===== config.mk =====
export PLATFORM = ihp-sg13g2
export DESIGN_NAME = memory_bus_arbiter_flat
export DESIGN_NICKNAME = d
export VERILOG_FILES = /design/src/rtl/memory_bus_pkg.sv /design/src/rtl/memory_bus_arbiter_if.sv /design/src/rtl/arbiter_rr2.sv /design/src/rtl/memory_bus_arbiter.sv /design/src/flat_wrapper.sv
export SDC_FILE = /design/constraint.sdc
export NUM_CORES = 1
export LEC_CHECK = 0
export BUFFER_PORTS_ARGS = -buffer_cell sg13g2_buf_2
export CAP_MARGIN = 15
export CORE_ASPECT_RATIO = 2
export CORE_MARGIN = 20
export CORE_UTILIZATION = 35
export CTS_BUF_LIST = sg13g2_buf_2 sg13g2_buf_4 sg13g2_buf_8
export DETAILED_ROUTE_END_ITERATION = 7
export PLACE_DENSITY = 0.64
export SLEW_MARGIN = 20
export SYNTH_ARGS = -nofsm -noshare
export SYNTH_HDL_FRONTEND = slang
export SYNTH_HIERARCHICAL = 1
export SYNTH_SLANG_ARGS = --single-unit

===== constraint.sdc =====
create_clock -name raw_clk -period 2 [get_ports raw_clk]
set_clock_uncertainty 0.2 [all_clocks]
set_input_delay 0.6 -clock raw_clk [delete_from_list [all_inputs] [get_ports raw_clk]]
set_output_delay 0.6 -clock raw_clk [all_outputs]
set_load 0.005 [all_outputs]

===== src/rtl/memory_bus_pkg.sv =====
// Shared types and constants for the memory bus arbiter and its environment.
package memory_bus_pkg;

    localparam int ADDR_W = 16;
    localparam int DATA_W = 32;
    localparam int MASK_W = 4;

    typedef enum logic [1:0] {
        IDLE   = 2'd0,
        ACCESS = 2'd1,
        WAIT   = 2'd2,
        DONE   = 2'd3
    } state_t;

    typedef enum logic {
        OWNER_CPU = 1'b0,
        OWNER_DMA = 1'b1
    } owner_t;

    typedef logic [1:0] bank_t;

    localparam bank_t BANK_RAM    = 2'b00;
    localparam bank_t BANK_ROM    = 2'b01;
    localparam bank_t BANK_PERIPH = 2'b10;
    localparam bank_t BANK_BRAM   = 2'b11;

    // Bank select lives in the top two address bits; decode happens downstream.
    function automatic bank_t bank_of(input logic [ADDR_W-1:0] addr);
        return addr[ADDR_W-1 -: 2];
    endfunction

endpackage


===== src/rtl/memory_bus_arbiter_if.sv =====
// Requester-side handshakes and the memory_bus port of the arbiter, in one bundle.
interface memory_bus_arbiter_if;
    import memory_bus_pkg::*;

    logic              cpu_req;
    logic              cpu_write;
    logic [ADDR_W-1:0] cpu_address;
    logic [DATA_W-1:0] cpu_data_in;
    logic [MASK_W-1:0] cpu_write_mask;
    logic [DATA_W-1:0] cpu_data_out;
    logic              cpu_ready;

    logic              dma_req;
    logic              dma_write;
    logic [ADDR_W-1:0] dma_address;
    logic [DATA_W-1:0] dma_data_in;
    logic [MASK_W-1:0] dma_write_mask;
    logic [DATA_W-1:0] dma_data_out;
    logic              dma_ready;

    logic [ADDR_W-1:0] bus_address;
    logic [DATA_W-1:0] bus_data_in;
    logic [MASK_W-1:0] bus_write_mask;
    logic              bus_write_enable;
    logic              bus_enable;
    logic [DATA_W-1:0] bus_data_out;
    logic              busy;

    // Arbiter's view.
    modport master (
        input  cpu_req, cpu_write, cpu_address, cpu_data_in, cpu_write_mask,
        output cpu_data_out, cpu_ready,
        input  dma_req, dma_write, dma_address, dma_data_in, dma_write_mask,
        output dma_data_out, dma_ready,
        output bus_address, bus_data_in, bus_write_mask, bus_write_enable, bus_enable,
        input  bus_data_out,
        output busy
    );

    // Requesters' and memory's view.
    modport slave (
        output cpu_req, cpu_write, cpu_address, cpu_data_in, cpu_write_mask,
        input  cpu_data_out, cpu_ready,
        output dma_req, dma_write, dma_address, dma_data_in, dma_write_mask,
        input  dma_data_out, dma_ready,
        input  bus_address, bus_data_in, bus_write_mask, bus_write_enable, bus_enable,
        output bus_data_out,
        input  busy
    );

endinterface


===== src/rtl/arbiter_rr2.sv =====
// Two-way round-robin picker (bit0 = CPU, bit1 = DMA) with a CPU burst allowance.
// Latency: grant is combinational from the reqs; state advances on grant_strobe.
// Backpressure: none; the caller decides when a grant is taken via grant_strobe.
module arbiter_rr2
    import memory_bus_pkg::*;
#(
    parameter int CPU_BURST = 4
) (
    input  logic       clk,
    input  logic       rst_n,
    input  logic       cpu_req,
    input  logic       dma_req,
    input  logic       grant_strobe,
    output logic [1:0] grant
);

    localparam logic [3:0] BURST_MAX = 4'(CPU_BURST);

    owner_t     last_owner;
    logic [3:0] burst_cnt;

    always_comb begin
        grant = 2'b00;
        if (cpu_req && dma_req) begin
            // CPU may keep the bus for a bounded run even while DMA waits.
            if (last_owner == OWNER_CPU && burst_cnt < BURST_MAX)
                grant = 2'b01;
            else if (last_owner == OWNER_CPU)
                grant = 2'b10;
            else
                grant = 2'b01;
        end else if (cpu_req) begin
            grant = 2'b01;
        end else if (dma_req) begin
            grant = 2'b10;
        end
    end

    always_ff @(posedge clk or negedge rst_n) begin
        if (!rst_n) begin
            last_owner <= OWNER_DMA;
            burst_cnt  <= 4'd0;
        end else if (grant_strobe && grant[1]) begin
            last_owner <= OWNER_DMA;
            burst_cnt  <= 4'd0;
        end else if (grant_strobe && grant[0]) begin
            last_owner <= OWNER_CPU;
            if (!dma_req)
                burst_cnt <= 4'd0;
            else if (burst_cnt < BURST_MAX)
                burst_cnt <= burst_cnt + 4'd1;
        end else if (!dma_req) begin
            burst_cnt <= 4'd0;
        end
    end

endmodule


===== src/rtl/memory_bus_arbiter.sv =====
// Shares memory_bus between CPU and DMA: address phase, READ_WAIT wait cycles (reads), ready pulse.
// Latency: write 3 cycles, read 3+READ_WAIT cycles from req in IDLE to the one-cycle ready.
// Backpressure: requesters hold req until ready; fields are sampled only at grant.
module memory_bus_arbiter
    import memory_bus_pkg::*;
#(
    parameter int READ_WAIT = 1,
    parameter int CPU_BURST = 4
) (
    input  logic                 raw_clk,
    input  logic                 reset,
    memory_bus_arbiter_if.master bus
);

    localparam logic [1:0] WAIT_LAST = 2'(READ_WAIT - 1);

    state_t     state;
    owner_t     owner;
    logic [1:0] wait_cnt;
    logic [1:0] grant;
    logic       any_req;
    logic       grant_strobe;

    assign any_req      = bus.cpu_req | bus.dma_req;
    assign grant_strobe = any_req && (state == IDLE || state == DONE);

    arbiter_rr2 #(
        .CPU_BURST(CPU_BURST)
    ) u_rr (
        .clk         (raw_clk),
        .rst_n       (reset),
        .cpu_req     (bus.cpu_req),
        .dma_req     (bus.dma_req),
        .grant_strobe(grant_strobe),
        .grant       (grant)
    );

    always_ff @(posedge raw_clk or negedge reset) begin
        if (!reset) begin
            state                <= IDLE;
            owner                <= OWNER_CPU;
            wait_cnt             <= 2'd0;
            bus.bus_address      <= '0;
            bus.bus_data_in      <= '0;
            bus.bus_write_mask   <= '0;
            bus.bus_write_enable <= 1'b0;
            bus.bus_enable       <= 1'b0;
            bus.busy             <= 1'b0;
            bus.cpu_data_out     <= '0;
            bus.cpu_ready        <= 1'b0;
            bus.dma_data_out     <= '0;
            bus.dma_ready        <= 1'b0;
        end else begin
            bus.cpu_ready <= 1'b0;
            bus.dma_ready <= 1'b0;
            case (state)
                IDLE, DONE: begin
                    if (any_req) begin
                        state          <= ACCESS;
                        bus.busy       <= 1'b1;
                        bus.bus_enable <= 1'b1;
                        if (grant[1]) begin
                            owner                <= OWNER_DMA;
                            bus.bus_address      <= bus.dma_address;
                            bus.bus_data_in      <= bus.dma_data_in;
                            bus.bus_write_mask   <= bus.dma_write_mask;
                            bus.bus_write_enable <= bus.dma_write;
                        end else begin
                            owner                <= OWNER_CPU;
                            bus.bus_address      <= bus.cpu_address;
                            bus.bus_data_in      <= bus.cpu_data_in;
                            bus.bus_write_mask   <= bus.cpu_write_mask;
                            bus.bus_write_enable <= bus.cpu_write;
                        end
                    end else begin
                        state    <= IDLE;
                        bus.busy <= 1'b0;
                    end
                end
                ACCESS: begin
                    // Enables are single-cycle: peripheral reads have side effects.
                    bus.bus_enable       <= 1'b0;
                    bus.bus_write_enable <= 1'b0;
                    if (bus.bus_write_enable) begin
                        state <= DONE;
                        if (owner == OWNER_DMA) bus.dma_ready <= 1'b1;
                        else                    bus.cpu_ready <= 1'b1;
                    end else begin
                        state    <= WAIT;
                        wait_cnt <= WAIT_LAST;
                    end
                end
                WAIT: begin
                    if (wait_cnt == 2'd0) begin
                        state <= DONE;
                        if (owner == OWNER_DMA) begin
                            bus.dma_data_out <= bus.bus_data_out;
                            bus.dma_ready    <= 1'b1;
                        end else begin
                            bus.cpu_data_out <= bus.bus_data_out;
                            bus.cpu_ready    <= 1'b1;
                        end
                    end else begin
                        wait_cnt <= wait_cnt - 2'd1;
                    end
                end
                default: state <= IDLE;
            endcase
        end
    end

endmodule


===== src/flat_wrapper.sv =====
// flat-port wrapper written by rule: the top's interface ports become plain ports
module memory_bus_arbiter_flat import memory_bus_pkg::*;
#(
    parameter int READ_WAIT = 1,
    parameter int CPU_BURST = 4
)
  (raw_clk, reset, bus_cpu_req, bus_cpu_write, bus_cpu_address, bus_cpu_data_in, bus_cpu_write_mask, bus_cpu_data_out, bus_cpu_ready, bus_dma_req, bus_dma_write, bus_dma_address, bus_dma_data_in, bus_dma_write_mask, bus_dma_data_out, bus_dma_ready, bus_bus_address, bus_bus_data_in, bus_bus_write_mask, bus_bus_write_enable, bus_bus_enable, bus_bus_data_out, bus_busy);
  memory_bus_arbiter_if bus_i ();
  input  logic raw_clk;
  input  logic reset;
  input wire logic [$bits(bus_i.cpu_req)-1:0] bus_cpu_req;
  input wire logic [$bits(bus_i.cpu_write)-1:0] bus_cpu_write;
  input wire logic [$bits(bus_i.cpu_address)-1:0] bus_cpu_address;
  input wire logic [$bits(bus_i.cpu_data_in)-1:0] bus_cpu_data_in;
  input wire logic [$bits(bus_i.cpu_write_mask)-1:0] bus_cpu_write_mask;
  output wire logic [$bits(bus_i.cpu_data_out)-1:0] bus_cpu_data_out;
  output wire logic [$bits(bus_i.cpu_ready)-1:0] bus_cpu_ready;
  input wire logic [$bits(bus_i.dma_req)-1:0] bus_dma_req;
  input wire logic [$bits(bus_i.dma_write)-1:0] bus_dma_write;
  input wire logic [$bits(bus_i.dma_address)-1:0] bus_dma_address;
  input wire logic [$bits(bus_i.dma_data_in)-1:0] bus_dma_data_in;
  input wire logic [$bits(bus_i.dma_write_mask)-1:0] bus_dma_write_mask;
  output wire logic [$bits(bus_i.dma_data_out)-1:0] bus_dma_data_out;
  output wire logic [$bits(bus_i.dma_ready)-1:0] bus_dma_ready;
  output wire logic [$bits(bus_i.bus_address)-1:0] bus_bus_address;
  output wire logic [$bits(bus_i.bus_data_in)-1:0] bus_bus_data_in;
  output wire logic [$bits(bus_i.bus_write_mask)-1:0] bus_bus_write_mask;
  output wire logic [$bits(bus_i.bus_write_enable)-1:0] bus_bus_write_enable;
  output wire logic [$bits(bus_i.bus_enable)-1:0] bus_bus_enable;
  input wire logic [$bits(bus_i.bus_data_out)-1:0] bus_bus_data_out;
  output wire logic [$bits(bus_i.busy)-1:0] bus_busy;
  assign bus_i.cpu_req = bus_cpu_req;
  assign bus_i.cpu_write = bus_cpu_write;
  assign bus_i.cpu_address = bus_cpu_address;
  assign bus_i.cpu_data_in = bus_cpu_data_in;
  assign bus_i.cpu_write_mask = bus_cpu_write_mask;
  assign bus_cpu_data_out = bus_i.cpu_data_out;
  assign bus_cpu_ready = bus_i.cpu_ready;
  assign bus_i.dma_req = bus_dma_req;
  assign bus_i.dma_write = bus_dma_write;
  assign bus_i.dma_address = bus_dma_address;
  assign bus_i.dma_data_in = bus_dma_data_in;
  assign bus_i.dma_write_mask = bus_dma_write_mask;
  assign bus_dma_data_out = bus_i.dma_data_out;
  assign bus_dma_ready = bus_i.dma_ready;
  assign bus_bus_address = bus_i.bus_address;
  assign bus_bus_data_in = bus_i.bus_data_in;
  assign bus_bus_write_mask = bus_i.bus_write_mask;
  assign bus_bus_write_enable = bus_i.bus_write_enable;
  assign bus_bus_enable = bus_i.bus_enable;
  assign bus_i.bus_data_out = bus_bus_data_out;
  assign bus_busy = bus_i.busy;
  memory_bus_arbiter #(.READ_WAIT(READ_WAIT), .CPU_BURST(CPU_BURST)) u_core (.raw_clk(raw_clk), .reset(reset), .bus(bus_i));
endmodule

== After elaboration in Yosys (flattened, before gate mapping) ==
Index checks and enable logic that the tools add are counted.

* Logic and storage cells: 85
* Output and inout port bits: 121
* Register bits: 131

* Add/subtract/negate cells: 2
* Magnitude comparators: 1
* Reduce and logical (&&, ||, !) cells: 18
* Bitwise gates (word level): 3
* Equal/unequal tests: 9
* Mux-type cells: 37

{| class="wikitable"
|+ Operators with widths
! kind !! count
|-
| 32-bit two-way mux || 1
|-
| 4-bit two-way mux || 6
|-
| 16-bit two-way mux || 1
|-
| 2-bit two-way mux || 8
|-
| 1-bit two-way mux || 15
|-
| 3-bit AND reduction || 3
|-
| 1-bit one-hot mux with 2 select lines || 4
|-
| 3-bit by 1-bit != test with 1-bit output, second input constant || 2
|-
| 2-bit one-hot mux with 3 select lines || 1
|-
| 2-bit AND reduction || 3
|-
| 2-bit nonzero test || 3
|-
| 1-bit logical AND || 5
|-
| 4-bit by 1-bit adder with 4-bit output, second input constant || 1
|-
| 2-bit equality test, second input constant || 2
|-
| 2-bit logical NOT || 2
|-
| 4-bit by 3-bit less-than comparator with 1-bit output, second input constant || 1
|-
| 2-bit by 1-bit != test with 1-bit output, second input constant || 2
|-
| 2-bit != test, second input constant || 2
|-
| 2-bit one-hot mux with 2 select lines || 1
|-
| 2-bit by 1-bit equality test with 1-bit output, second input constant || 1
|-
| 1-bit inverter || 2
|-
| 2-bit OR reduction || 1
|-
| 2-bit by 1-bit subtractor with 2-bit output, second input constant || 1
|-
| 1-bit logical OR || 1
|-
| 1-bit OR || 1
|}

== Longest topological paths before layout ==
* Word-level depth: 7
* Depth in mapped cells: 9
* Gate-level depth less buffers: 6

== Cells and area by module ==
Netlist, hierarchy kept.

{| class="wikitable"
|+ Modules (own cells, without submodules)
! module !! cells an instance !! area an instance (µm²) !! instances
|-
| memory_bus_arbiter || 351 || 9,859.4 || 1
|-
| arbiter_rr2 || 35 || 502.6 || 1
|}

== Least setup slack after synthesis ==
OpenSTA, ideal clock, no wires.

* Path type: in2reg
* Start: in bus_cpu_req
* End: reg u_core.u_rr.burst_cnt[1]
* Stages on the path: 8
* Path buffers: 2
* Slack: 0.216 ns
* Data required time: 1.673 ns
* Arrival: 1.457 ns
* Cell sequence: or2_1 -> nor2b_1 -> buf_4 -> buf_2 -> and2_1 -> and4_1 -> nor2_1 -> a22oi_1

* Longest elaborated chain between the ends: 5

{| class="wikitable"
|+ Ends and longest elaborated chain
! what !! RTL line !! text
|-
| from (decl) || flat_wrapper.sv:11 || <nowiki>input wire logic [$bits(bus_i.cpu_req)-1:0] bus_cpu_req;</nowiki>
|-
| 1-bit OR (*) || memory_bus_arbiter.sv:24 || <nowiki>assign any_req = bus.cpu_req | bus.dma_req;</nowiki>
|-
| 1-bit logical AND (*) || memory_bus_arbiter.sv:25 || <nowiki>assign grant_strobe = any_req && (state == IDLE || state == DONE);</nowiki>
|-
| via u_core.grant_strobe || memory_bus_arbiter.sv:22 || <nowiki>logic grant_strobe;</nowiki>
|-
| 1-bit logical AND (on tied branches) || arbiter_rr2.sv:43, arbiter_rr2.sv:46 ||
|-
| 3-bit by 1-bit != test with 1-bit output (no line) or 4-bit two-way mux (tied branches) || - ||
|-
| 2-bit AND reduction (no line) or 4-bit two-way mux (tied branches) || - ||
|-
| to (signal assigned) || arbiter_rr2.sv:51 || <nowiki>burst_cnt <= burst_cnt + 4'd1;</nowiki>
|-
| to (decl) || arbiter_rr2.sv:20 || <nowiki>logic [3:0] burst_cnt;</nowiki>
|}

Mark *: on every way through the listed nets, which the timed path passes. The rest lies on a longest branch.
A chain may end at the register's enable or synchronous reset.

== Final worst setup path ==
* Start: reg u_core.state[1]
* End: reg u_core/bus.dma_data_out[22] (netlist name)

* Longest elaborated chain between the ends: 2

{| class="wikitable"
|+ Ends and longest elaborated chain
! what !! RTL line !! text
|-
| from (decl) || memory_bus_arbiter.sv:17 || <nowiki>state_t state;</nowiki>
|-
| from (signal assigned) || memory_bus_arbiter.sv:40 || <nowiki>state <= IDLE;</nowiki>
|-
| from (signal assigned) || memory_bus_arbiter.sv:59 || <nowiki>state <= ACCESS;</nowiki>
|-
| from (signal assigned) || memory_bus_arbiter.sv:76 || <nowiki>state <= IDLE;</nowiki>
|-
| 2-bit equality test || memory_bus_arbiter.sv:56 || <nowiki>case (state)</nowiki>
|-
| 3-bit AND reduction (no line) || - ||
|}

Every way passes these cells.

==> metrics.cfg <==
[sta]
max_freq_mhz = 629
finalHoldViolCount = 0
setup_viol_count_final = 0
finalMaxSlewViolations = 0
fin_crit_sh_pct = 79.5
drv_fanout = 1
tightest_slew_ns = 0.458
relSlewSlack_pct = 81.7
period_minus_slack_ns = 1.59
setup_tns_ns = 0
rsz0062_at_grt = no

[global_route]
grt_pass1_wl_mm = 36.9
grt_antenna_before_repair = 0
grt_overflow = 0
grt_use_total_pct = 7.36
grt_max_degree = 17
grt_pass1_vias = 4868

[cts]
cts_root_buffer = buf_8
cts_resized = 0
clk_latency_ns = 0.30
cts_buffers = 49
cts.sinks = 131
clkTransAtPathRegs_ns = 0.02
post-cts-setup-buffers = 0
cts_hold_buf = 0
cts_max_path_buffers = 3
cts_tree = done
htreeDepth = 5

[die]
n_tap_cell = 0
ios = 263
fp-row-count = 63
start_util_pct = 35.9
die_height_um = 283
die_w_um = 162
coreArea_mm2 = 0.0288
die_area_mm2 = 0.0457

[routing]
drc = 0
drt-total-wl_mm = 24.9
drt_pass1_iterations = 4
wl_per_cell_um = 34.0
vias = 4249
routed-wl-metal3_mm = 13.3
ant_nets = 0
vias_per_cell = 5.80
drt-initial-drc-count = 151
drt-metal2-wl_mm = 11.3
routed-wl-metal4_um = 261

[run_status]
failed_checks = fanout limit
status = finished, violations left

[logic_synthesis]
syn-num-nets = 526
synthCells = 384
syn_area_mm2 = 0.0103
ys_warn_count = 5
syn_avg_cell_area_um2 = 26.9

[layout]
multi_input_area_mm2 = 0.00359
fin_nets = 873
fillers = 1590
syn_to_final_growth_pct = 37.3
regArea_mm2 = 0.00642
final_util_pct = 49.3
drive_above_1_share_pct = 46.7
antenna_cells = 0

[flow_run]
drv_cap = 0

[hold_path]
min_from = u_core/bus.bus_enable
hold_class = reg -> reg

[critical_path]
end_kind = flip-flop
cp-start-kind = flip-flop
worstPathMaxFanout = 8
cp.required_ns = 1.98
r2r-start = u_core/state[1]
arrival_ns = 1.57
crit_type = reg -> reg
crit_start = u_core/state[1]

[power_and_ir_drop]
peakVddDrop_uv = 8120
power_density_mw_per_mm2 = 824
p_leak_nw = 1030

[placement]
dp_hpwl_mm = 20.1
port_buffers = 262
gp_congestion = 0.617

-- state kept, by name, summed over array words and instances (netlist names) --
name,flops
u_core/u_rr/burst_cnt,4
u_core/bus.bus_data_in,32
u_core/state,2
u_core/bus.dma_ready,1
u_core/owner,1
u_core/bus.dma_data_out,32
u_core/u_rr/last_owner,1
u_core/bus.cpu_data_out,32
u_core/bus.busy,1
u_core/bus.cpu_ready,1
u_core/bus.bus_write_enable,1
u_core/bus.bus_enable,1
u_core/bus.bus_address,16
u_core/bus.bus_write_mask,4
u_core/wait_cnt,2
-- per-stage QoR --
stage                     total power [W]  hold slack (ns)  worst slack (ns)  std cells  area [um^2]
after floorplan                   0.00753           0.0693             0.216        384        10300
after global placement            0.00908           0.0852             0.201        680        13000
after detailed placement          0.00914            0.101             0.160        680        13000
after CTS                          0.0118            0.107             0.394        732        14200
after global routing               0.0123            0.123             0.299        732        14200
final                              0.0117            0.104             0.410        732        14200
-- cell usage in the layout (no fill, tap or decap), types with 2 or more instances in the layout --
cell	count
buf_4	3
buf_2	277
nor2_1	9
mux2_2	2
inv_1	12
nand2b_1	3
mux2_1	168
nand2_1	4
buf_8	58
dfrbpq_1	131
nor2b_1	4
a21oi_1	7
o21ai_1	5
buf_1	29
nand3_1	3
nor3_1	3
a22oi_1	2
and2_1	2
-- layer usage --
layer	GRT usage, %	part of all wire, %	vias up
Metal1	-	-	2170
Metal2	15.8	45	2020
Metal3	13.7	53	59
Metal4	0.0294	1.0	0
Metal5	0	0	-
-- path summary, 6_finish.rpt --
kind | end | slack [ns] | depth (start not counted)
setup / recovery | u_core/bus.dma_data_out[22] | 0.41 | 4
hold / removal | u_core/bus.bus_enable | 0.10 | 2
setup reg to reg | u_core/bus.dma_data_out[22] | 0.41 | 4
hold reg to reg | u_core/bus.bus_enable | 0.10 | 2
max in group asynchronous | u_core/bus.dma_data_out[29] | 0.73 | 4
min in group asynchronous | u_core/u_rr/burst_cnt[1] | 0.37 | 1
-- critical path, stage by stage (launching register included) --
cell and delay [ns]:
dfrbpq_1 0.26, nor2b_1 0.17, nand3_1 0.41, buf_2 0.26, mux2_1 0.17
-- power breakdown --
part	internal (W)	switching, W
clock network	0.00179	0.000858
registers	0.00534	0.000450
logic	0.00207	0.00119
total	0.00920	0.00250
-- area by class of cell --
cell class	instances	share of cell area, %
clock buffers	49	8.14
multi-input cells	222	25.2
clock inverters	3	0.115
repair buffers	318	21.0
inverters	9	0.345
flip-flops and latches	131	45.2
(Power assumes the default switching activity.)
